The PDK used here is ASAP7 with modified .lib files: the timing, capacitance and power values were changed, while the .lef, .gds and wire RC files are unchanged. All results below are for the modified .lib, and differ from what the original PDK gives.

File: src/rtl/uart_rx_pkg.sv
// Shared types and constants for the UART receive controller.
package uart_rx_pkg;

  typedef enum logic [2:0] {
    ST_IDLE   = 3'd0,
    ST_START  = 3'd1,
    ST_DATA   = 3'd2,
    ST_PARITY = 3'd3,
    ST_STOP   = 3'd4,
    ST_DONE   = 3'd5
  } rx_state_t;

  localparam logic [5:0] PRESCALE_8  = 6'd8;
  localparam logic [5:0] PRESCALE_16 = 6'd16;
  localparam logic [5:0] PRESCALE_32 = 6'd32;

  // Unsupported oversampling ratios fall back to x8 so the bit timing never
  // degenerates (e.g. a ratio of 0 would never reach its terminal count).
  function automatic logic [5:0] legal_prescale(input logic [5:0] p);
    if (p == PRESCALE_8 || p == PRESCALE_16 || p == PRESCALE_32) begin
      return p;
    end
    return PRESCALE_8;
  endfunction

endpackage

File: src/rtl/rx_edge_bit_counter.sv
// Oversample edge counter and frame bit counter for the UART receiver.
// The edge count wraps at prescale-1 and advances the bit count.
module rx_edge_bit_counter (
  input  logic       clk,
  input  logic       rst_n,
  input  logic       i_cnt_en,
  input  logic       i_clear,
  input  logic [5:0] i_prescale,
  output logic [5:0] o_edge_cnt,
  output logic [3:0] o_bit_cnt,
  output logic       o_bit_end
);

  logic [5:0] r_edge_cnt;
  logic [3:0] r_bit_cnt;

  assign o_bit_end  = (r_edge_cnt == (i_prescale - 6'd1));
  assign o_edge_cnt = r_edge_cnt;
  assign o_bit_cnt  = r_bit_cnt;

  // Count oversample edges; both counters sit at 0 whenever disabled or when
  // the frame is finishing, so IDLE/DONE always present zero counts.
  always_ff @(posedge clk or negedge rst_n) begin
    if (!rst_n) begin
      r_edge_cnt <= 6'd0;
      r_bit_cnt  <= 4'd0;
    end else if (!i_cnt_en || i_clear) begin
      r_edge_cnt <= 6'd0;
      r_bit_cnt  <= 4'd0;
    end else if (o_bit_end) begin
      r_edge_cnt <= 6'd0;
      r_bit_cnt  <= r_bit_cnt + 4'd1;
    end else begin
      r_edge_cnt <= r_edge_cnt + 6'd1;
    end
  end

endmodule

File: src/rtl/uart_rx_fsm.sv
// UART receive sequencing FSM: walks start/data/parity/stop bits and
// strobes the external start, data, parity and stop checkers at mid-bit.
//
//   state  | meaning
//   IDLE   | line idle, waiting for a low level
//   START  | start bit, glitch check at mid-bit
//   DATA   | data bits 1..DATA_WIDTH, shifted into the deserializer
//   PARITY | optional parity bit
//   STOP   | stop bit
//   DONE   | one-cycle frame end, data_valid when no error captured
module uart_rx_fsm
  import uart_rx_pkg::*;
#(
  parameter int DATA_WIDTH = 8
) (
  input  logic       clk,
  input  logic       rst_n,
  input  logic       EN,
  input  logic       RX_IN,
  input  logic       PAR_EN,
  input  logic [5:0] Prescale,
  input  logic       start_glitch,
  input  logic       par_err,
  input  logic       stop_err,
  output logic       sample_en,
  output logic       start_check_en,
  output logic       par_check_en,
  output logic       stop_check_en,
  output logic       deser_en,
  output logic [5:0] edge_cnt,
  output logic [3:0] bit_cnt,
  output logic       data_valid
);

  localparam logic [3:0] LP_LAST_BIT = 4'(DATA_WIDTH);

  rx_state_t  r_state;
  logic [5:0] r_prescale;
  logic       r_par_en;
  logic       r_par_flag;
  logic       r_stop_flag;

  logic       w_idle_like;
  logic       w_cnt_en;
  logic       w_bit_end;
  logic       w_frame_end;
  logic [5:0] w_mid;
  logic       w_at_mid;

  assign w_idle_like = (r_state == ST_IDLE) || (r_state == ST_DONE);
  assign w_cnt_en    = EN && (!w_idle_like || !RX_IN);
  assign w_frame_end = w_bit_end &&
                       (((r_state == ST_START) && start_glitch) || (r_state == ST_STOP));
  assign w_mid       = (r_prescale >> 1) + 6'd2;
  assign w_at_mid    = (edge_cnt == w_mid);

  rx_edge_bit_counter u_cnt (
    .clk        (clk),
    .rst_n      (rst_n),
    .i_cnt_en   (w_cnt_en),
    .i_clear    (w_frame_end),
    .i_prescale (r_prescale),
    .o_edge_cnt (edge_cnt),
    .o_bit_cnt  (bit_cnt),
    .o_bit_end  (w_bit_end)
  );

  // Frame sequencing, config capture between frames and error flag capture.
  always_ff @(posedge clk or negedge rst_n) begin
    if (!rst_n) begin
      r_state     <= ST_IDLE;
      r_prescale  <= PRESCALE_8;
      r_par_en    <= 1'b0;
      r_par_flag  <= 1'b0;
      r_stop_flag <= 1'b0;
    end else if (!EN) begin
      r_state     <= ST_IDLE;
      r_par_flag  <= 1'b0;
      r_stop_flag <= 1'b0;
    end else begin
      case (r_state)
        ST_IDLE, ST_DONE: begin
          r_prescale <= legal_prescale(Prescale);
          r_par_en   <= PAR_EN;
          if (!RX_IN) begin
            r_state     <= ST_START;
            r_par_flag  <= 1'b0;
            r_stop_flag <= 1'b0;
          end else begin
            r_state <= ST_IDLE;
          end
        end
        ST_START: begin
          if (w_bit_end) r_state <= start_glitch ? ST_IDLE : ST_DATA;
        end
        ST_DATA: begin
          if (w_bit_end && (bit_cnt == LP_LAST_BIT)) begin
            r_state <= r_par_en ? ST_PARITY : ST_STOP;
          end
        end
        ST_PARITY: begin
          if (w_bit_end) begin
            r_par_flag <= par_err;
            r_state    <= ST_STOP;
          end
        end
        ST_STOP: begin
          if (w_bit_end) begin
            r_stop_flag <= stop_err;
            r_state     <= ST_DONE;
          end
        end
        default: r_state <= ST_IDLE;
      endcase
    end
  end

  // Output decode purely from registered state, counters and flags.
  always_comb begin
    sample_en      = (r_state == ST_START) || (r_state == ST_DATA) ||
                     (r_state == ST_PARITY) || (r_state == ST_STOP);
    start_check_en = (r_state == ST_START)  && w_at_mid;
    deser_en       = (r_state == ST_DATA)   && w_at_mid;
    par_check_en   = (r_state == ST_PARITY) && w_at_mid;
    stop_check_en  = (r_state == ST_STOP)   && w_at_mid;
    data_valid     = (r_state == ST_DONE) && !r_par_flag && !r_stop_flag;
  end

endmodule
File: config.mk
export PLATFORM = asap7
export DESIGN_NAME = uart_rx_fsm
export DESIGN_NICKNAME = d
export VERILOG_FILES = /design/src/rtl/uart_rx_pkg.sv /design/src/rtl/rx_edge_bit_counter.sv /design/src/rtl/uart_rx_fsm.sv
export SDC_FILE = /design/constraint.sdc
export NUM_CORES = 1
export LEC_CHECK = 0
export BUFFER_PORTS_ARGS = -buffer_cell BUFx2_ASAP7_75t_R
export CORE_ASPECT_RATIO = 0.8
export CORE_MARGIN = 1
export CORE_UTILIZATION = 30
export CORNER = TC
export DETAILED_ROUTE_END_ITERATION = 7
export HOLD_SLACK_MARGIN = 5.0
export SYNTH_ARGS = -nofsm -noshare
export SYNTH_HDL_FRONTEND = slang
export SYNTH_SLANG_ARGS = --single-unit
export TC_NLDM_LIB_FILES = /design/modified/asap7sc7p5t_AO_RVT_TT_nldm_211120.lib /design/modified/asap7sc7p5t_INVBUF_RVT_TT_nldm_220122.lib /design/modified/asap7sc7p5t_OA_RVT_TT_nldm_211120.lib /design/modified/asap7sc7p5t_SIMPLE_RVT_TT_nldm_211120.lib /design/modified/asap7sc7p5t_SEQ_RVT_TT_nldm_220123.lib
File: constraint.sdc
# times in ps, capacitances in fF
create_clock -name clk -period 350 [get_ports clk]
set_input_delay 0 -clock clk [delete_from_list [all_inputs] [get_ports clk]]
set_output_delay 0 -clock clk [all_outputs]
set_load 10 [all_outputs]
File: asap7_excerpts/config.mk
# Some lines of asap7/config.mk
# The design's config.mk overrides what is set with ?=.
export DONT_USE_CELLS          = *x1p*_ASAP7* *xp*_ASAP7*
export DONT_USE_CELLS          += SDF* ICG*
export IO_PLACER_H             ?= M4
export IO_PLACER_V             ?= M5
export PLACE_DENSITY ?= 0.60
export MIN_ROUTING_LAYER       ?= M2
export MIN_CLK_ROUTING_LAYER   ?= M4
export MAX_ROUTING_LAYER       ?= M7
File: asap7_excerpts/tech.lef
# Some lines of asap7/lef/asap7_tech_1x_201209.lef
LAYER M1
  TYPE ROUTING ;
  DIRECTION VERTICAL ;
  PITCH 0.036 ;
  WIDTH 0.018 ;
END M1
LAYER M2
  TYPE ROUTING ;
  DIRECTION HORIZONTAL ;
  WIDTH 0.018 ;
  PITCH 0.045 0.036 ;
END M2
LAYER M3
  TYPE ROUTING ;
  DIRECTION VERTICAL ;
  PITCH 0.036 ;
  WIDTH 0.018 ;
END M3
LAYER M4
  TYPE ROUTING ;
  DIRECTION HORIZONTAL ;
  PITCH 0.048 ;
  WIDTH 0.024 ;
END M4
LAYER M5
  TYPE ROUTING ;
  DIRECTION VERTICAL ;
  PITCH 0.048 ;
  WIDTH 0.024 ;
END M5
LAYER M6
  TYPE ROUTING ;
  DIRECTION HORIZONTAL ;
  PITCH 0.064 ;
  WIDTH 0.032 ;
END M6
LAYER M7
  TYPE ROUTING ;
  DIRECTION VERTICAL ;
  PITCH 0.064 ;
  WIDTH 0.032 ;
  TYPE ROUTING ;
  DIRECTION VERTICAL ;
END M7
# Some lines of asap7/lef/asap7sc7p5t_28_R_1x_220121a.lef
SITE asap7sc7p5t
  CLASS CORE ;
  SIZE 0.054 BY 0.270 ;
END asap7sc7p5t
File: asap7_excerpts/setRC.tcl
# Some lines of asap7/setRC.tcl
# Resistance in kohm and capacitance in fF, per um of wire. Final timing uses extracted values instead.
set_layer_rc -layer M2 -resistance 4.62311E-02 -capacitance 1.84542E-01
set_layer_rc -layer M3 -resistance 3.63251E-02 -capacitance 1.53955E-01
set_layer_rc -layer M4 -resistance 2.03083E-02 -capacitance 1.89434E-01
set_layer_rc -layer M5 -resistance 1.93005E-02 -capacitance 1.71593E-01
set_layer_rc -layer M6 -resistance 1.18619E-02 -capacitance 1.76146E-01
set_layer_rc -layer M7 -resistance 1.25311E-02 -capacitance 1.47030E-01
set_wire_rc -signal -resistance 3.23151E-02 -capacitance 1.73323E-01
set_wire_rc -clock -resistance 5.13971E-02 -capacitance 1.44549E-01
File: asap7_excerpts/modified/cells.lib
/* Modified .lib (not the original ASAP7 values) */
/* Excerpt of the modified library that the flow read. It holds, for a selection of cell families,
   the type with the most total area after synthesis of run 1. Some cells of the worst setup path
   after layout of run 1 are included. Some of that path's arcs have their delay table, with only
   the index points near the path's slews and loads. Of an arc's conditions, only those that set its
   delay on the path are kept. Further tables are examples, with their first few index points only.
   Units and nominal conditions, the same in each file, are given once. Other cells, attributes and
   tables are omitted. */
/* /design/modified/asap7sc7p5t_AO_RVT_TT_nldm_211120.lib (modified) */
library (asap7sc7p5t_AO_RVT_TT_nldm_211120) {
  delay_model : table_lookup;
  capacitive_load_unit (1,ff);
  leakage_power_unit : "1pW";
  time_unit : "1ps";
  voltage_unit : "1V";
  nom_voltage : 0.7;
  lu_table_template (delay_template_7x7_x1) {
    variable_1 : input_net_transition;
    variable_2 : total_output_net_capacitance;
  }
  cell (AO21x1_ASAP7_75t_R) {
    area : 0.08748;
    leakage_power () {
      value : 138.32;
    }
    pin (Y) {
      direction : output;
      function : "(A1 * A2) + (B)";
      max_capacitance : 46.08;
      timing () {
        related_pin : "A1";
        timing_sense : positive_unate;
        timing_type : combinational;
        cell_rise (delay_template_7x7_x1) {
          index_1 ("5, 10, 20");
          index_2 ("0.72, 1.44, 2.88");
          values ( \
            "11.7799, 14.092, 18.2934", \
            "12.5627, 14.8737, 19.0711", \
            "14.0005, 16.3139, 20.5199" \
          );
        }
      }
    }
    pin (A1) {
      direction : input;
      capacitance : 0.428139;
      rise_capacitance : 0.428139;
      fall_capacitance : 0.421559;
    }
    pin (A2) {
      direction : input;
      capacitance : 0.438915;
      rise_capacitance : 0.438915;
      fall_capacitance : 0.4386;
    }
    pin (B) {
      direction : input;
      capacitance : 0.439467;
      rise_capacitance : 0.434673;
      fall_capacitance : 0.439467;
    }
  }
}
/* /design/modified/asap7sc7p5t_INVBUF_RVT_TT_nldm_220122.lib (modified) */
library (asap7sc7p5t_INVBUF_RVT_TT_nldm_211120) {
  lu_table_template (delay_template_7x7_x1) {
    variable_1 : input_net_transition;
    variable_2 : total_output_net_capacitance;
  }
  cell (BUFx2_ASAP7_75t_R) {
    area : 0.0729;
    leakage_power () {
      value : 122.783;
    }
    pin (Y) {
      direction : output;
      function : "A";
      max_capacitance : 92.16;
      timing () {
        related_pin : "A";
        timing_sense : positive_unate;
        timing_type : combinational;
        cell_rise (delay_template_7x7_x1) {
          index_1 ("10, 20");
          index_2 ("5.76, 11.52, 23.04");
          values ( \
            "23.2723, 32.7085, 51.4289", \
            "25.8588, 35.2927, 54.0519" \
          );
        }
      }
    }
    pin (A) {
      direction : input;
      capacitance : 0.42208;
      rise_capacitance : 0.42208;
      fall_capacitance : 0.422042;
    }
  }
  cell (INVx1_ASAP7_75t_R) {
    area : 0.04374;
    leakage_power () {
      value : 51.1588;
    }
    pin (Y) {
      direction : output;
      function : "!A";
      max_capacitance : 46.08;
      timing () {
        related_pin : "A";
        timing_sense : negative_unate;
        timing_type : combinational;
        cell_rise (delay_template_7x7_x1) {
          index_1 ("20, 40");
          index_2 ("1.44, 2.88, 5.76");
          values ( \
            "13.4364, 18.6248, 28.5626", \
            "18.2148, 24.8478, 35.1665" \
          );
        }
      }
    }
    pin (A) {
      direction : input;
      capacitance : 0.43395;
      rise_capacitance : 0.43395;
      fall_capacitance : 0.433753;
    }
  }
}
/* /design/modified/asap7sc7p5t_OA_RVT_TT_nldm_211120.lib (modified) */
library (asap7sc7p5t_OA_RVT_TT_nldm_211120) {
  lu_table_template (delay_template_7x7_x1) {
    variable_1 : input_net_transition;
    variable_2 : total_output_net_capacitance;
  }
  cell (OAI21x1_ASAP7_75t_R) {
    area : 0.11664;
    leakage_power () {
      value : 134.482;
    }
    pin (Y) {
      direction : output;
      function : "(!A1 * !A2) + (!B)";
      max_capacitance : 46.08;
      timing () {
        related_pin : "A1";
        timing_sense : negative_unate;
        timing_type : combinational;
        cell_rise (delay_template_7x7_x1) {
          index_1 ("5, 10");
          index_2 ("0.72, 1.44, 2.88");
          values ( \
            "8.16196, 10.4133, 14.8814", \
            "9.36039, 11.6343, 16.1306" \
          );
        }
      }
    }
    pin (A1) {
      direction : input;
      capacitance : 1.09015;
      rise_capacitance : 1.09015;
      fall_capacitance : 1.07511;
    }
    pin (A2) {
      direction : input;
      capacitance : 0.933447;
      rise_capacitance : 0.933447;
      fall_capacitance : 0.933374;
    }
    pin (B) {
      direction : input;
      capacitance : 1.22568;
      rise_capacitance : 1.22358;
      fall_capacitance : 1.22568;
    }
  }
}
/* /design/modified/asap7sc7p5t_SIMPLE_RVT_TT_nldm_211120.lib (modified) */
library (asap7sc7p5t_SIMPLE_RVT_TT_nldm_211120) {
  lu_table_template (delay_template_7x7_x1) {
    variable_1 : input_net_transition;
    variable_2 : total_output_net_capacitance;
  }
  power_lut_template (power_template_7x7_x1) {
    variable_1 : input_transition_time;
    variable_2 : total_output_net_capacitance;
  }
  cell (AND3x1_ASAP7_75t_R) {
    area : 0.08748;
    leakage_power () {
      value : 91.6916;
    }
    pin (Y) {
      direction : output;
      function : "(A * B * C)";
      max_capacitance : 46.08;
    }
    pin (A) {
      direction : input;
      capacitance : 0.471804;
      rise_capacitance : 0.471282;
      fall_capacitance : 0.471804;
    }
    pin (B) {
      direction : input;
      capacitance : 0.442412;
      rise_capacitance : 0.442412;
      fall_capacitance : 0.432881;
    }
    pin (C) {
      direction : input;
      capacitance : 0.441832;
      rise_capacitance : 0.441832;
      fall_capacitance : 0.431422;
    }
  }
  cell (AND4x1_ASAP7_75t_R) {
    area : 0.10206;
    pin (Y) {
      direction : output;
      function : "(A * B * C * D)";
      max_capacitance : 46.08;
      timing () {
        related_pin : "D";
        timing_sense : positive_unate;
        timing_type : combinational;
        cell_rise (delay_template_7x7_x1) {
          index_1 ("10, 20");
          index_2 ("0.72, 1.44");
          values ( \
            "33.5466, 38.1226", \
            "35.2609, 39.8295" \
          );
        }
      }
    }
    pin (A) {
      direction : input;
      capacitance : 0.475696;
      rise_capacitance : 0.47477;
      fall_capacitance : 0.475696;
    }
    pin (B) {
      direction : input;
      capacitance : 0.442017;
      rise_capacitance : 0.442017;
      fall_capacitance : 0.432935;
    }
    pin (C) {
      direction : input;
      capacitance : 0.439443;
      rise_capacitance : 0.439443;
      fall_capacitance : 0.428872;
    }
    pin (D) {
      direction : input;
      capacitance : 0.454223;
      rise_capacitance : 0.454223;
      fall_capacitance : 0.443842;
    }
  }
  cell (MAJx2_ASAP7_75t_R) {
    area : 0.13122;
    leakage_power () {
      value : 316.592;
    }
    pin (Y) {
      direction : output;
      function : "(A * B) + (A * C) + (B * C)";
      max_capacitance : 92.16;
      timing () {
        related_pin : "A";
        timing_sense : positive_unate;
        timing_type : combinational;
        cell_rise (delay_template_7x7_x1) {
          index_1 ("5, 10");
          index_2 ("1.44, 2.88");
          values ( \
            "19.6258, 23.1084", \
            "20.9618, 24.4374" \
          );
        }
      }
    }
    pin (A) {
      direction : input;
      capacitance : 0.507975;
      rise_capacitance : 0.507666;
      fall_capacitance : 0.507975;
    }
    pin (B) {
      direction : input;
      capacitance : 0.958553;
      rise_capacitance : 0.950955;
      fall_capacitance : 0.958553;
    }
    pin (C) {
      direction : input;
      capacitance : 0.815159;
      rise_capacitance : 0.815159;
      fall_capacitance : 0.814451;
    }
  }
  cell (NAND2x1_ASAP7_75t_R) {
    area : 0.08748;
    leakage_power () {
      value : 69.339;
    }
    pin (Y) {
      direction : output;
      function : "(!A) + (!B)";
      max_capacitance : 46.08;
      timing () {
        related_pin : "A";
        timing_sense : negative_unate;
        timing_type : combinational;
        cell_rise (delay_template_7x7_x1) {
          index_1 ("5, 10");
          index_2 ("0.72, 1.44, 2.88");
          values ( \
            "8.50922, 10.9399, 15.6807", \
            "9.91585, 12.4263, 17.1513" \
          );
        }
      }
    }
    pin (A) {
      direction : input;
      capacitance : 0.693128;
      rise_capacitance : 0.693128;
      fall_capacitance : 0.66778;
    }
    pin (B) {
      direction : input;
      capacitance : 0.693232;
      rise_capacitance : 0.69219;
      fall_capacitance : 0.693232;
    }
  }
  cell (NOR3x1_ASAP7_75t_R) {
    area : 0.16038;
    leakage_power () {
      value : 103.055;
    }
    pin (Y) {
      direction : output;
      function : "(!A * !B * !C)";
      max_capacitance : 46.08;
      timing () {
        related_pin : "A";
        timing_sense : negative_unate;
        timing_type : combinational;
        cell_rise (delay_template_7x7_x1) {
          index_1 ("5, 10, 20");
          index_2 ("0.72, 1.44, 2.88");
          values ( \
            "8.24701, 10.936, 16.1592", \
            "9.45909, 12.2226, 17.4071", \
            "11.6162, 14.7943, 20.0009" \
          );
        }
      }
    }
    pin (A) {
      direction : input;
      capacitance : 0.868454;
      rise_capacitance : 0.868454;
      fall_capacitance : 0.866422;
    }
    pin (B) {
      direction : input;
      capacitance : 0.843619;
      rise_capacitance : 0.8098;
      fall_capacitance : 0.843619;
    }
    pin (C) {
      direction : input;
      capacitance : 0.815232;
      rise_capacitance : 0.777843;
      fall_capacitance : 0.815232;
    }
  }
  cell (OR3x1_ASAP7_75t_R) {
    area : 0.08748;
    leakage_power () {
      value : 115.58;
    }
    pin (Y) {
      direction : output;
      function : "(A) + (B) + (C)";
      max_capacitance : 46.08;
      internal_power () {
        related_pin : "C";
        rise_power (power_template_7x7_x1) {
          index_1 ("5, 10, 20");
          index_2 ("0.72, 1.44, 2.88");
          values ( \
            "0.129442, 0.134858, 0.13953", \
            "0.124669, 0.129984, 0.135505", \
            "0.119702, 0.123858, 0.1284" \
          );
        }
      }
    }
    pin (A) {
      direction : input;
      capacitance : 0.437717;
      rise_capacitance : 0.437717;
      fall_capacitance : 0.436165;
    }
    pin (B) {
      direction : input;
      capacitance : 0.409266;
      rise_capacitance : 0.40089;
      fall_capacitance : 0.409266;
    }
    pin (C) {
      direction : input;
      capacitance : 0.409478;
      rise_capacitance : 0.40032;
      fall_capacitance : 0.409478;
    }
  }
  cell (OR4x1_ASAP7_75t_R) {
    area : 0.10206;
    pin (Y) {
      direction : output;
      function : "(A) + (B) + (C) + (D)";
      max_capacitance : 46.08;
      timing () {
        related_pin : "B";
        timing_sense : positive_unate;
        timing_type : combinational;
        cell_fall (delay_template_7x7_x1) {
          index_1 ("10, 20");
          index_2 ("0.72, 1.44");
          values ( \
            "41.3656, 46.1378", \
            "43.9175, 48.6769" \
          );
        }
      }
    }
    pin (A) {
      direction : input;
      capacitance : 0.441169;
      rise_capacitance : 0.441169;
      fall_capacitance : 0.438449;
    }
    pin (B) {
      direction : input;
      capacitance : 0.408373;
      rise_capacitance : 0.400395;
      fall_capacitance : 0.408373;
    }
    pin (C) {
      direction : input;
      capacitance : 0.405355;
      rise_capacitance : 0.397401;
      fall_capacitance : 0.405355;
    }
    pin (D) {
      direction : input;
      capacitance : 0.419752;
      rise_capacitance : 0.410546;
      fall_capacitance : 0.419752;
    }
  }
  cell (TIEHIx1_ASAP7_75t_R) {
    area : 0.04374;
    leakage_power () {
      value : 1.17496;
    }
    pin (H) {
      direction : output;
      function : "1";
    }
  }
  cell (XOR2x2_ASAP7_75t_R) {
    area : 0.16038;
    leakage_power () {
      value : 370.907;
    }
    pin (Y) {
      direction : output;
      function : "(A * !B) + (!A * B)";
      max_capacitance : 92.16;
      timing () {
        related_pin : "B";
        timing_sense : positive_unate;
        timing_type : combinational;
        when : "!A";
        cell_fall (delay_template_7x7_x1) {
          index_1 ("40, 80, 160");
          index_2 ("1.44, 2.88");
          values ( \
            "39.7765, 43.8798", \
            "48.4411, 52.7694", \
            "61.3505, 65.9758" \
          );
        }
      }
      internal_power () {
        related_pin : "B";
        when : "!A";
        rise_power (power_template_7x7_x1) {
          index_1 ("5, 10, 20");
          index_2 ("1.44, 2.88, 5.76");
          values ( \
            "0.229748, 0.236933, 0.246118", \
            "0.226497, 0.234079, 0.243391", \
            "0.223263, 0.230014, 0.235422" \
          );
        }
      }
    }
    pin (A) {
      direction : input;
      capacitance : 0.635378;
      rise_capacitance : 0.579011;
      fall_capacitance : 0.635378;
    }
    pin (B) {
      direction : input;
      capacitance : 0.670701;
      rise_capacitance : 0.670701;
      fall_capacitance : 0.665393;
    }
  }
}
/* /design/modified/asap7sc7p5t_SEQ_RVT_TT_nldm_220123.lib (modified) */
library (asap7sc7p5t_SEQ_RVT_TT_nldm_220123) {
  lu_table_template (delay_template_7x7) {
    variable_1 : input_net_transition;
    variable_2 : total_output_net_capacitance;
  }
  power_lut_template (passive_power_template_7x1) {
    variable_1 : input_transition_time;
  }
  cell (DFFASRHQNx1_ASAP7_75t_R) {
    area : 0.37908;
    leakage_power () {
      value : 375.122;
    }
    pin (QN) {
      direction : output;
      function : "IQN";
      max_capacitance : 46.08;
      timing () {
        related_pin : "CLK";
        timing_sense : non_unate;
        timing_type : rising_edge;
        cell_fall (delay_template_7x7) {
          index_1 ("20, 40");
          index_2 ("2.88, 5.76");
          values ( \
            "66.5217, 78.8787", \
            "71.736, 84.0966" \
          );
        }
      }
    }
    pin (CLK) {
      direction : input;
      capacitance : 0.333287;
      rise_capacitance : 0.333287;
      fall_capacitance : 0.331989;
      internal_power () {
        when : "(!D * !RESETN * !SETN * !QN)";
        rise_power (passive_power_template_7x1) {
          index_1 ("5, 10");
          values ( \
            "0.213611, 0.211286" \
          );
        }
      }
    }
    pin (D) {
      direction : input;
      capacitance : 0.404409;
      rise_capacitance : 0.404409;
      fall_capacitance : 0.402304;
    }
    pin (RESETN) {
      direction : input;
      capacitance : 0.532649;
      rise_capacitance : 0.532649;
      fall_capacitance : 0.530873;
    }
    pin (SETN) {
      direction : input;
      capacitance : 0.777204;
      rise_capacitance : 0.775613;
      fall_capacitance : 0.777204;
    }
    ff (IQN,IQNN) {
      clear : "!SETN";
      clocked_on : "CLK";
      next_state : "!D";
      preset : "!RESETN";
    }
  }
}
(results with the modified .lib)
======== After elaboration in Yosys (flattened, before gate mapping) ========
Index checks and enable logic that the tools add are counted.
operators by class
  add/subtract/negate cells ............... 4
  multipliers ............................. 0
  divide/modulo/power cells ............... 0
  $lt $le $gt $ge ......................... 0
  equality and inequality tests ........... 18
  shifts and indexed selects .............. 0
  muxes and demuxes ....................... 25
  bitwise operators ....................... 0
  reduce and logical (&&, ||, !) cells .... 31
operators with widths
  cell                                                   number
  2-to-1 mux 6 bit                                       4
  2-to-1 mux 3 bit                                       6
  inequality test 3 bit, second input constant           5
  case mux 3 bit (5 select lines)                        1
  equality test 6 bit                                    2
  logical AND 1 bit                                      10
  logical OR 1 bit                                       9
  2-to-1 mux 1 bit                                       9
  2-to-1 mux 4 bit                                       2
  adder 5 x 2 -> 6 bit, second input constant            1
  adder 6 x 1 -> 6 bit, second input constant            1
  equality test 3 x 2 -> 1 bit, second input constant    2
  equality test 3 bit, second input constant             2
  equality test 6 x 4 -> 1 bit, second input constant    1
  equality test 6 x 5 -> 1 bit, second input constant    1
  equality test 6 bit, second input constant             1
  inequality test 3 x 1 -> 1 bit, second input constant  2
  AND reduction 3 bit                                    2
  subtractor 6 x 1 -> 6 bit, second input constant       1
  logical NOT 1 bit                                      5
  adder 4 x 1 -> 4 bit, second input constant            1
  equality test 4 bit, second input constant             1
  case mux 1 bit (2 select lines)                        2
  AND reduction 4 bit                                    1
  6 further kinds                                        6
word-level totals
  flip-flop bits (word level) ............. 22
  latch bits .............................. 0
  memory bits (writable) .................. 0
  memory bits (read-only) ................. 0
  input bits .............................. 14
  output and inout port bits .............. 16
  logic and storage cells ................. 85
  memories ................................ 0

======== Longest topological paths before layout ========
Gate-level depths: netlist of run 1.
  depth after elaboration ................. 8
  mapped depth ............................ 7
  mapped depth without buffers ............ 5

======== By module ========
From an unflattened synthesis of run 1, not the netlist that was laid out.
second synthesis, totals
  cells, all modules ...................... 168
  area total of the unflattened synthesis .. 21.768 um^2
by module, submodules not included
  module               instances  cells each  area an instance (um^2)  sequential area each (um^2)
  uart_rx_fsm          1          95          11.751                   3.412
  rx_edge_bit_counter  1          73          10.016                   3.791

======== Worst setup path after synthesis of run 1 ========
No wires, ideal clock.
  path kind ............................... reg2reg
  start ................................... reg u_cnt.r_edge_cnt[1], in the netlist u_cnt.o_edge_cnt[1]
  end ..................................... reg u_cnt.r_bit_cnt[3], in the netlist u_cnt.o_bit_cnt[3]
  arrival ................................. 250.5 ps
  path slack .............................. 81.6 ps
  cell stages (with the launch flop) ...... 7
  path buffers ............................ 1
  cell sequence ........................... DFFASRHQNx1 > OR3x1 > OR2x2 > OR3x1 > BUFx3 > OR5x1 > OAI21x1
on the way
  longest elaborated chain between the ends .. 4
  elaborated cells on any way between the ends .. 5
  classes of those cells .................. 1 x eq/ne; 1 x mux; 3 x reduce/logical
ends and longest elaborated chain
  what                                                    line                       source
  start: declaration                                      rx_edge_bit_counter.sv:14  logic [5:0] r_edge_cnt;
  start signal: assignment                                rx_edge_bit_counter.sv:34  r_edge_cnt <= r_edge_cnt + 6'd1;
  equality test 6 bit (*)                                 rx_edge_bit_counter.sv:17  assign o_bit_end = (r_edge_cnt == (i_prescale - 6'd1));
  logical AND 1 bit                                       uart_rx_fsm.sv:52          assign w_frame_end = w_bit_end &&
  logical OR 1 bit                                        rx_edge_bit_counter.sv:27  end else if (!i_cnt_en || i_clear) begin
  2-to-1 mux 4 bit or nonzero test 2 bit (tied branches)  n/a
  end signal: assignment                                  rx_edge_bit_counter.sv:32  r_bit_cnt <= r_bit_cnt + 4'd1;
  end: declaration                                        rx_edge_bit_counter.sv:15  logic [3:0] r_bit_cnt;
Every way passes the cells marked *; elsewhere a longest branch is shown, timed or not.
A chain may end at the register's enable or synchronous reset.

======== Final worst setup path of run 1 ========
  start ................................... reg u_cnt.r_edge_cnt[4], in the netlist u_cnt.o_edge_cnt[4]
  end ..................................... out start_check_en
on the way
  longest elaborated chain between the ends .. 2
ends and longest elaborated chain
  what                 line                source
  equality test 6 bit  uart_rx_fsm.sv:55   assign w_at_mid = (edge_cnt == w_mid);
  logical AND 1 bit    uart_rx_fsm.sv:122  start_check_en = (r_state == ST_START) && w_at_mid;
  end: declaration     uart_rx_fsm.sv:26   output logic start_check_en,
No other way between the ends.

======== The excerpt's cells in the synthesized netlist of run 1 ========
instances and area
  library cell                   number  total area (um^2)
  DFFASRHQNx1                    19      7.203
  XOR2x2                         8       1.283
  OR3x1                          13      1.137
  INVx1                          22      0.962
  AND3x1                         9       0.787
  NAND2x1                        9       0.787
  AND4x1                         7       0.714
  OAI21x1                        6       0.700
  AO21x1                         7       0.612
  BUFx2                          7       0.510
  NOR3x1                         3       0.481
  OR4x1                          3       0.306
  MAJx2                          1       0.131
  TIEHIx1                        1       0.044
  types not in the excerpt (14)  36      4.228
  total                          151     19.887

======== Slew, load and delay along the final worst setup path of run 1 ========
With extracted wires. A load is pins plus wire; the timer also models wire resistance, so a delay can differ from the table's value at that load.
launch
  path kind ............................... reg2out
  clock arrival at the launching flip-flop .. 34.3 ps
arc by arc
  library cell  timing arc  edge in and out  input wire delay (ps)  input slew (ps)  fanout  load capacitance (fF)  arc delay (ps)  arrival at the output (ps)
  DFFASRHQNx1   CLK -> QN   rise -> fall     0.0                    22.4             7       5.35                   77.3            111.6
  XOR2x2        B -> Y      fall -> fall     1.0                    51.9             1       0.54                   39.8            152.3
  OR3x1         C -> Y      fall -> fall     0.0                    10.8             1       0.53                   33.1            185.5
  OR4x1         B -> Y      fall -> fall     0.0                    12.7             2       1.21                   45.2            230.7
  INVx1         A -> Y      fall -> rise     0.1                    20.5             3       1.61                   14.1            245.0
  AND4x1        D -> Y      rise -> rise     0.1                    16.9             1       0.47                   33.1            278.2
  BUFx2         A -> Y      rise -> rise     0.0                    14.3             1       10.15                  31.0            309.3
at the end point
  arrival ................................. 310.2 ps
  data required time ...................... 350.0 ps
  path slack .............................. 39.8 ps

(results with the modified .lib)
==> flow_metrics.tcl, run 1 <==
set metrics [dict create \
    outcome "complete, no violations" \
    synth-seq-cells 19 \
    path_class "flop to output port" \
    num-fill-cells 339 \
    fp.coreArea_um2 63.7 \
    clock_skew_ps 3.37 \
    cpPeakStageDelay_ps 77 \
    vias 1511 \
    worst-r2r-setup-slack_ps 58 \
    grt_max_degree 20 \
    portBuffers 29 \
    start_kind "flop" \
    htree_levels 1 \
    tritoncts_num_sinks 19 \
    wire_per_inst_um 1.46 \
    diodes 0 \
    cp_slowest_cell "DFFASRHQNx1" \
    syn_inst 151 \
    root_buffer "BUFx2" \
    finalNetCount 224 \
    detail_route.first_pass.iterations 2 \
    netlist_area_um2 19.9 \
    seq_area_frac_synth_pct 36.2 \
    gp_congestion 0.515 \
    tns_ps 0 \
    power_uw 125 \
    setup_viol 0 \
    grt_pass1_wl_um 635 \
    initial_core_util_pct 31.2 \
    arrival_ps 310 \
    drc_errors 0 \
    power_leakage_uw 0.0212 \
    vias_per_cell 5.79 \
    vdd.ir_drop.worst_mv 1.27 \
    m2_length_um 162 \
    min_period_ps 310 \
    rsz0062_at_grt "no" \
    drtAntennaViolNets 0 \
    route.m4.wl_um 38 \
    pin_count 30 \
    clk_path_buf_depth 2 \
    maxSlewHeadroom_pct 81.6 \
    area.growth.synth_to_final_pct 26.9 \
    synth.avg_cell_area_um2 0.132 \
    power.density_nw_per_um2 4940 \
    drtIter0Drc 11 \
    synth_cell_type_count 28 \
    cp.required_ps 350 \
    wl_um 382 \
    ys_warn_count 1 \
    crit_fanout 7 \
    wl_m3_um 168 \
    hold_viol_final 0 \
    drv_cap 0 \
    num_rows 26 \
    slew_viol_final 0 \
    cts_tree "built" \
    overflow 0 \
    numCtsBuffers 3 \
    grt_pass1_vias 1341 \
    drive_gt1_share_pct 38.3 \
    fin_util_pct 39.6 \
    fmax_ghz 3.22 \
    endpoint_kind "output port" \
    die_w_um 11.1 \
    crit_chain "XOR2x2 -> OR3x1 -> OR4x1 -> INVx1 -> AND4x1 -> BUFx2" \
    seq_area_um2 7.20 \
    clk_latency_ps 34 \
    track_usage_pct 4.77 \
    worstMarginPinSlew_ps 58.8 \
    path_clk_slew_ps 22 \
    finalCritPeriodShare_pct 88.6 \
    die_area_um2 103 \
    worstHoldPathType "input pin to flop" \
    dp_hpwl_um 302 \
    die_h_um 9.28 \
    multi_input_area_um2 11.0 \
]
-- path summary, 6_finish.rpt --
path	start	endpoint	depth (start not counted)
max reg2reg	u_cnt.o_edge_cnt[1]$_DFF_PN0_	u_cnt.o_bit_cnt[3]$_DFFE_PN0P_	5
min reg2reg	r_par_en$_DFFE_PN0P_	r_par_en$_DFFE_PN0P_	2
min	EN	r_stop_flag$_DFFE_PN0P_	3
max in group asynchronous	rst_n	r_prescale[3]$_DFFE_PN1P_	5
min in group asynchronous	rst_n	r_state[1]$_DFFE_PN0P_	5
max	u_cnt.o_edge_cnt[4]$_DFF_PN0_	start_check_en	6
-- worst max-delay path: cells and delay by family (launching register included) --
kind | cells | cell delay (ps)
DFF | 1 | 77
xor gates and xnor gates | 1 | 40
and+or+nand+nor | 3 | 111
buffers and inverters | 2 | 45
-- state kept, by name (all words and copies together) (netlist names) --
signal,count
r_par_flag,1
u_cnt.o_bit_cnt,4
u_cnt.o_edge_cnt,6
r_state,3
r_stop_flag,1
r_prescale,3
r_par_en,1
-- metrics by stage --
step                      cell area (um2)  setup slack [ps]  hold slack, ps  instances
after floorplan                      20.7              81.6           -24.5        169
after global placement               23.8              66.4            5.57        243
after detailed placement             23.8              62.9            5.45        243
after CTS                            25.2              35.9            5.06        260
after global routing                 25.2              26.0            5.08        261
final                                25.2              39.8            6.79        261
-- layout make-up --
class	count	area share, %
timing repair buffer	45	13.1
tap	52	6.01
clock buffer	4	1.68
sequential	19	28.5
inverter	22	3.81
multi-input combinational	100	43.6
tie	19	3.29
-- cell usage in the layout (no fill, tap or decap), drive strengths merged --
| cell type | count |
|---|---|
| AND3 | 9 |
| TIEHI | 19 |
| NOR2 | 3 |
| NOR3 | 3 |
| OR4 | 3 |
| OA211 | 2 |
| OR2 | 4 |
| XNOR2 | 3 |
| AND4 | 7 |
| BUF | 49 |
| AOI21 | 3 |
| DFFASRHQN | 19 |
| NAND2 | 9 |
| OR5 | 1 |
| OA31 | 3 |
| AOI211 | 2 |
| OAI21 | 6 |
| AO21 | 7 |
| INV | 22 |
| MAJ | 1 |
| OR3 | 13 |
| XOR2 | 8 |
| AND5 | 1 |
| OA21 | 3 |
| AO32 | 1 |
| AND2 | 8 |
-- where the power goes --
part	switching, uW	internal (uW)	leakage, uW
clock network	15.2	19.5	0.000460
registers	1.84	35.0	0.00366
logic	29.1	24.0	0.0170
total	46.2	78.5	0.0212
-- metal layers --
layer | part of all wire (%) | GRT usage, % | up-vias
M5 | 3.1 | 1.23 | 0
M2 | 42 | 11.9 | 815
M1 | - | - | 603
M4 | 9.9 | 2.31 | 14
M7 | 0 | 0 | -
M3 | 44 | 8.05 | 79
M6 | 0 | 0 | 0
-- cell families after synthesis --
kind of cell    count (synthesis)  synth area share (%)
flops                          19                  36.2
simple gates                   61                  29.0
other cells                     1                 0.220
fa+ha+maj                       1                 0.660
buf+inv                        31                  8.28
compound gates                 27                  16.7
xor+xnor                       11                  8.94
-- cells in the mapped netlist --
cell	instances	area [um2]
MAJx2	1	0.131
DFFASRHQNx1	19	7.20
OA31x2	3	0.656
BUFx3	2	0.175
OR5x1	1	0.117
AND4x1	7	0.714
OR3x1	13	1.14
OR2x2	4	0.350
OA211x2	2	0.233
NOR2x1	3	0.262
XNOR2x1	1	0.175
BUFx2	7	0.510
AO32x1	1	0.117
AND5x1	1	0.117
XOR2x2	8	1.28
OAI21x1	6	0.700
NAND2x1	9	0.787
XNOR2x2	2	0.321
AOI21x1	3	0.350
NOR3x1	3	0.481
AOI211x1	2	0.350
OA21x2	3	0.306
AO21x1	7	0.612
AND3x1	9	0.787
OR4x1	3	0.306
AND2x2	8	0.700
TIEHIx1	1	0.0437
INVx1	22	0.962
-- timing repair --
action | 4_1_cts | 5_1_grt
setup buffers | 0 | 0
hold endpoints to repair | 28 | 1
gates resized for setup | 0 | 0
hold buffers | 13 | 1
No activity file was read; power rests on OpenSTA's default activity.
==> run 2: changes to the inputs <==
--- a/config.mk
+++ b/config.mk
@@ -6,11 +6,11 @@
 export NUM_CORES = 1
 export LEC_CHECK = 0
 export BUFFER_PORTS_ARGS = -buffer_cell BUFx2_ASAP7_75t_R
-export CORE_ASPECT_RATIO = 0.8
 export CORE_MARGIN = 1
 export CORE_UTILIZATION = 30
 export CORNER = TC
 export DETAILED_ROUTE_END_ITERATION = 7
+export GPL_ROUTABILITY_DRIVEN = 1
 export HOLD_SLACK_MARGIN = 5.0
 export SYNTH_ARGS = -nofsm -noshare
 export SYNTH_HDL_FRONTEND = slang
(results with the modified .lib)
==> flow_metrics.tcl, run 2 (synthesis results as in run 1) <==
set metrics [dict create \
    outcome "complete, no violations" \
    grt_max_degree 20 \
    wire_per_inst_um 1.45 \
    num-fill-cells 340 \
    vdd.ir_drop.worst_mv 1.06 \
    path_clk_slew_ps 22 \
    drive_gt1_share_pct 38.0 \
    min_period_ps 315 \
    final_common_cell "BUFx2" \
    p_clk_share_pct 28.9 \
    clk_path_buf_depth 2 \
    reg2reg_from "u_cnt.o_edge_cnt[1]$_DFF_PN0_" \
    start_kind "flop" \
    grt_pass1_wl_um 641 \
    hold_start "par_err" \
    grt_pass1_vias 1464 \
    crit_path_start "u_cnt.o_edge_cnt[4]$_DFF_PN0_" \
    diodes 0 \
    tns_ps 0 \
    numCtsBuffers 3 \
    m2_length_um 156 \
    rsz0062_at_grt "no" \
    p_switching_uw 47.1 \
    maxSlewHeadroom_pct 79.9 \
    fmax_ghz 3.17 \
    die_area_um2 103 \
    arrival_ps 315 \
    dp_slack_ps 61.6 \
    p_sw_share_pct 37.8 \
    num_rows 29 \
    dp_hpwl_um 296 \
    seq_power_share_pct 31.6 \
    track_usage_pct 4.89 \
    fp.coreArea_um2 63.4 \
    drtAntennaViolNets 0 \
    tritoncts_num_sinks 19 \
    drtIter0Drc 36 \
    wl_um 386 \
    gp_congestion 0.504 \
    pin_count 30 \
    finalNetCount 223 \
    die_h_um 10.1 \
    portBuffers 29 \
    route.m4.wl_um 35 \
    path_class "flop to output port" \
    htree_levels 1 \
    drv_cap 0 \
    initial_core_util_pct 31.4 \
    setup_ws_ps 34.6 \
    worstMarginPinSlew_ps 64.4 \
    setup_viol 0 \
    slew_viol_final 0 \
    cts_setup_buffers 0 \
    clk_latency_ps 35 \
    cts_tree "built" \
    endpoint_kind "output port" \
    intPower_uw 77.3 \
    root_buffer "BUFx2" \
    wl_m3_um 178 \
    die_w_um 10.1 \
    vias_per_cell 5.71 \
    cp.required_ps 350 \
    largest_register_ffs 6 \
    clock_skew_ps 2.62 \
    combPwrFrac_pct 39.5 \
    finalCritPeriodShare_pct 90.1 \
    detail_route.first_pass.iterations 2 \
    crit_fanout 7 \
    hold_viol_final 0 \
    power.density_nw_per_um2 4920 \
    area.growth.synth_to_final_pct 27.3 \
    drc_errors 0 \
    worstHoldPathType "input pin to flop" \
    power_leakage_uw 0.0210 \
    overflow 0 \
    vias 1518 \
    final_cell_mix "BUFx2, INVx1, DFFASRHQNx1, TIEHIx1, OR3x1" \
]
## run 2: changes by cell type in the layout (fill, tap and decap cells not counted), sizes merged
cell,delta
BUF,-1
## run 2: per-layer routing
metal / GRT usage, % / part of all wire, %
M2: 10.9 / 40
M3: 8.95 / 46
M4: 2.15 / 9.1
M5: 1.99 / 4.1
M6: 0 / 0
M7: 0 / 0
## run 2: cell type report
cell class / instances / area, um2 / area share (%)
multi-input cells: 100 / 11.0 / 43.4
well taps: 58 / 1.69 / 6.68
tie cells: 19 / 0.831 / 3.28
clock buffers: 4 / 0.423 / 1.67
repair buffers: 44 / 3.21 / 12.7
inverters: 22 / 0.962 / 3.80
flip-flops and latches: 19 / 7.20 / 28.5
## run 2: critical path: stages (launching register included)
cell and delay (ps):
DFFASRHQNx1 77, XOR2x2 39, OR3x1 33, OR4x1 47, INVx1 16, AND4x1 35, BUFx2 32
## run 2: final timing paths
| kind | to | slack, ps | depth (start not counted) |
|---|---|---|---|
| max in group asynchronous | r_prescale[3]$_DFFE_PN1P_ | 299 | 5 |
| min reg2reg | r_par_en$_DFFE_PN0P_ | 57 | 2 |
| max | deser_en | 35 | 6 |
| min in group asynchronous | u_cnt.o_bit_cnt[1]$_DFFE_PN0P_ | 12 | 5 |
| min | r_par_flag$_DFFE_PN0P_ | 9 | 3 |
| max reg2reg | u_cnt.o_bit_cnt[3]$_DFFE_PN0P_ | 57 | 5 |
## run 2: timing repair
action,in CTS,in global routing
hold endpoints to repair,28,0
hold buffers,15,0
gates resized for setup,0,0
## run 2: per-stage QoR
| step | hold WS [ps] | cell area (um2) | std cells | utilization (%) | power [uW] |
|---|---|---|---|---|---|
| 4_1_cts | 7.13 | 25.3 | 266 | 39.9 | 126 |
| 6_report | 8.69 | 25.3 | 266 | 39.9 | 124 |
| 5_1_grt | 6.78 | 25.3 | 266 | 39.9 | 130 |
| 2_1_floorplan | -24.5 | 20.7 | 169 | - | 79.6 |
| 3_5_place_dp | 5.98 | 23.8 | 247 | 37.5 | 87.0 |
| 3_3_place_gp | 6.29 | 23.8 | 247 | 37.5 | 87.1 |
## run 2: power groups by stage
stage	clock [uW]	combinational, uW	sequential, uW
global placement	0	46.7	40.4
global route	38.7	51.5	39.7
CTS	37.1	49.1	39.4
floorplan	0	42.4	37.2
detailed placement	0	46.6	40.4
finish	35.9	49.1	39.4
==> run 3: changes to the inputs <==
--- a/config.mk
+++ b/config.mk
@@ -5,6 +5,7 @@
 export SDC_FILE = /design/constraint.sdc
 export NUM_CORES = 1
 export LEC_CHECK = 0
+export ABC_AREA = 1
 export BUFFER_PORTS_ARGS = -buffer_cell BUFx2_ASAP7_75t_R
 export CORE_MARGIN = 1
 export CORE_UTILIZATION = 30
(results with the modified .lib)
==> flow_metrics.tcl, run 3 <==
set metrics [dict create \
    slew_viol_final 0 \
    worst-r2r-setup-slack_ps 144 \
    drive_gt1_share_pct 37.3 \
    worstMarginPinSlew_ps 65.8 \
    drv_cap 0 \
    synth_top_area_share_pct 29.8 \
    min_path_cells 5 \
    area.growth.synth_to_final_pct 26.6 \
    gp_congestion 0.507 \
    pin_count 30 \
    cp_slowest_cell "DFFASRHQNx1" \
    hold_viol_final 0 \
    rsz0062_at_grt "no" \
    path_class "flop to output port" \
    ys_warn_count 1 \
    maxSlewHeadroom_pct 79.4 \
    detail_route.first_pass.iterations 3 \
    finalNetCount 278 \
    crit_chain "INVx6 -> OR3x1 -> NOR3x1 -> AND2x4 -> BUFx2" \
    root_buffer "BUFx2" \
    grt_pass1_wl_um 792 \
    initial_core_util_pct 31.4 \
    m2_length_um 194 \
    start_kind "flop" \
    overflow 0 \
    portBuffers 29 \
    endpoint_kind "output port" \
    drtIter0Drc 37 \
    die_area_um2 121 \
    final_common_cell "BUFx2" \
    cpPeakStageDelay_ps 81 \
    synth.avg_cell_area_um2 0.126 \
    min_delay_worst_endpoint "r_stop_flag$_DFFE_PN0P_" \
    fmax_ghz 4.02 \
    reg2reg_from "r_state[0]$_DFFE_PN0P_" \
    synth-seq-cells 19 \
    cts_setup_buffers 0 \
    htree_levels 1 \
    finalCritPeriodShare_pct 71.1 \
    cts_tree "built" \
    wl_um 464 \
    worstHoldPathType "input pin to flop" \
    path_delay_family "simple AND/OR/NAND/NOR gates" \
    track_usage_pct 4.95 \
    tns_ps 0 \
    yosysTopAreaCell "DFFASRHQNx1" \
    critPathBufInv 2 \
    grt_max_degree 20 \
    post-synth-top-count-cell "NAND2x1" \
    crit_fanout 6 \
    num-fill-cells 420 \
    tritoncts_num_sinks 19 \
    setup_viol 0 \
    outcome "complete, no violations" \
    hold_start "stop_err" \
    path_clk_slew_ps 25 \
    diodes 0 \
    drc_errors 0 \
    clk_path_buf_depth 2 \
    largest_register_ffs 6 \
    die_w_um 11.0 \
    fp.coreArea_um2 77.0 \
    die_h_um 11.0 \
    clk_latency_ps 36 \
    synth-main-ff-cell "DFFASRHQNx1" \
    place_area_um2 28.8 \
    drtAntennaViolNets 0 \
    final_cell_mix "BUFx2, NAND2x1, INVx1" \
    vias_per_cell 5.39 \
    cp.required_ps 350 \
    vias 1762 \
    power_uw 336 \
    worstReg2RegEnd "r_prescale[5]$_DFFE_PN0P_" \
    async_reset_ff_share_pct 100 \
    synth_cell_type_count 30 \
    wire_per_inst_um 1.42 \
    design_area_um2 30.6 \
    postCtsHoldBufs 22 \
    grt_pass1_vias 1779 \
    power.density_nw_per_um2 11000 \
    seq_area_frac_synth_pct 29.8 \
    numCtsBuffers 3 \
    power_leakage_uw 0.0226 \
    dp_hpwl_um 372 \
    arrival_ps 249 \
    post_cts_resized 0 \
    netlist_area_um2 24.2 \
    syn_inst 192 \
    synthTopCellsByCount "NAND2x1, INVx1, NOR2x1" \
    reg2reg_depth 8 \
    vdd.ir_drop.worst_mv 3.64 \
    wl_m3_um 226 \
    synth_area_leaders "DFFASRHQNx1, AOI21x1, NAND2x1, NOR2x1, INVx1" \
    min_period_ps 249 \
    clock_skew_ps 3.34 \
    route.m4.wl_um 33 \
    num_rows 32 \
]
-- run 3: through the flow --
stage | std cells | util (%) | hold WS [ps] | setup WS (ps)
final | 327 | 39.8 | 5.32 | 101
after global routing | 327 | 39.8 | 5.22 | 93.0
after CTS | 327 | 39.8 | 6.28 | 100
after detailed placement | 301 | 37.3 | 7.05 | 143
after global placement | 301 | 37.3 | 6.94 | 144
after floorplan | 210 | - | -24.5 | 152
-- run 3: metal layers --
metal | part of all wire, % | vias up | global-route usage, %
M7 | 0 | - | 0
M6 | 0 | 0 | 0
M5 | 2.2 | 0 | 1.20
M4 | 7.1 | 12 | 1.62
M3 | 49 | 58 | 10.1
M2 | 42 | 967 | 11.1
M1 | - | 725 | -
-- run 3: how the worst max path moves through the flow --
stage                     slack [ps]                endpoint  depth (start not counted)                           from
after floorplan                  152  r_par_flag$_DFFE_PN0P_                          8  u_cnt.o_edge_cnt[3]$_DFF_PN0_
after global placement           144                deser_en                          5  u_cnt.o_edge_cnt[5]$_DFF_PN0_
after detailed placement         143            par_check_en                          5  u_cnt.o_edge_cnt[5]$_DFF_PN0_
after CTS                        100            par_check_en                          5  u_cnt.o_edge_cnt[5]$_DFF_PN0_
after global routing              93            par_check_en                          5  u_cnt.o_edge_cnt[5]$_DFF_PN0_
final                            101            par_check_en                          5  u_cnt.o_edge_cnt[5]$_DFF_PN0_
-- run 3: logic make-up after synthesis --
family	after synthesis	synth area share, %
buffers and inverters	41	9.22
AND/OR/NAND/NOR	78	34.0
AO/OA/AOI/OAI	48	23.5
other	1	0.181
XOR/XNOR	5	3.31
flip-flops	19	29.8
-- run 3: area by class of cell --
type / instances / area (um2) / share of cell area (%)
multi-input combinational: 131 / 14.7 / 48.0
tap: 64 / 1.87 / 6.09
tie: 19 / 0.831 / 2.71
timing repair buffer: 51 / 3.72 / 12.1
clock buffer: 4 / 0.292 / 0.951
inverter: 39 / 2.01 / 6.57
sequential: 19 / 7.20 / 23.5
-- run 3: worst register-to-register path, stage by stage (launching register included) --
cell and delay, ps:
DFFASRHQNx1 69, INVx3 19, NOR2x2 15, NOR3x2 15, NAND2x1 16, INVx1 24
NOR2x1 15, AOI21x1 9, BUFx2 14
-- run 3: power by group --
| part | internal, uW | total (uW) | switching (uW) |
|---|---|---|---|
| clock | 11.0 | 28.5 | 17.4 |
| combinational | 94.9 | 232 | 137 |
| sequential | 56.4 | 75.4 | 19.0 |
| total | 162 | 336 | 173 |
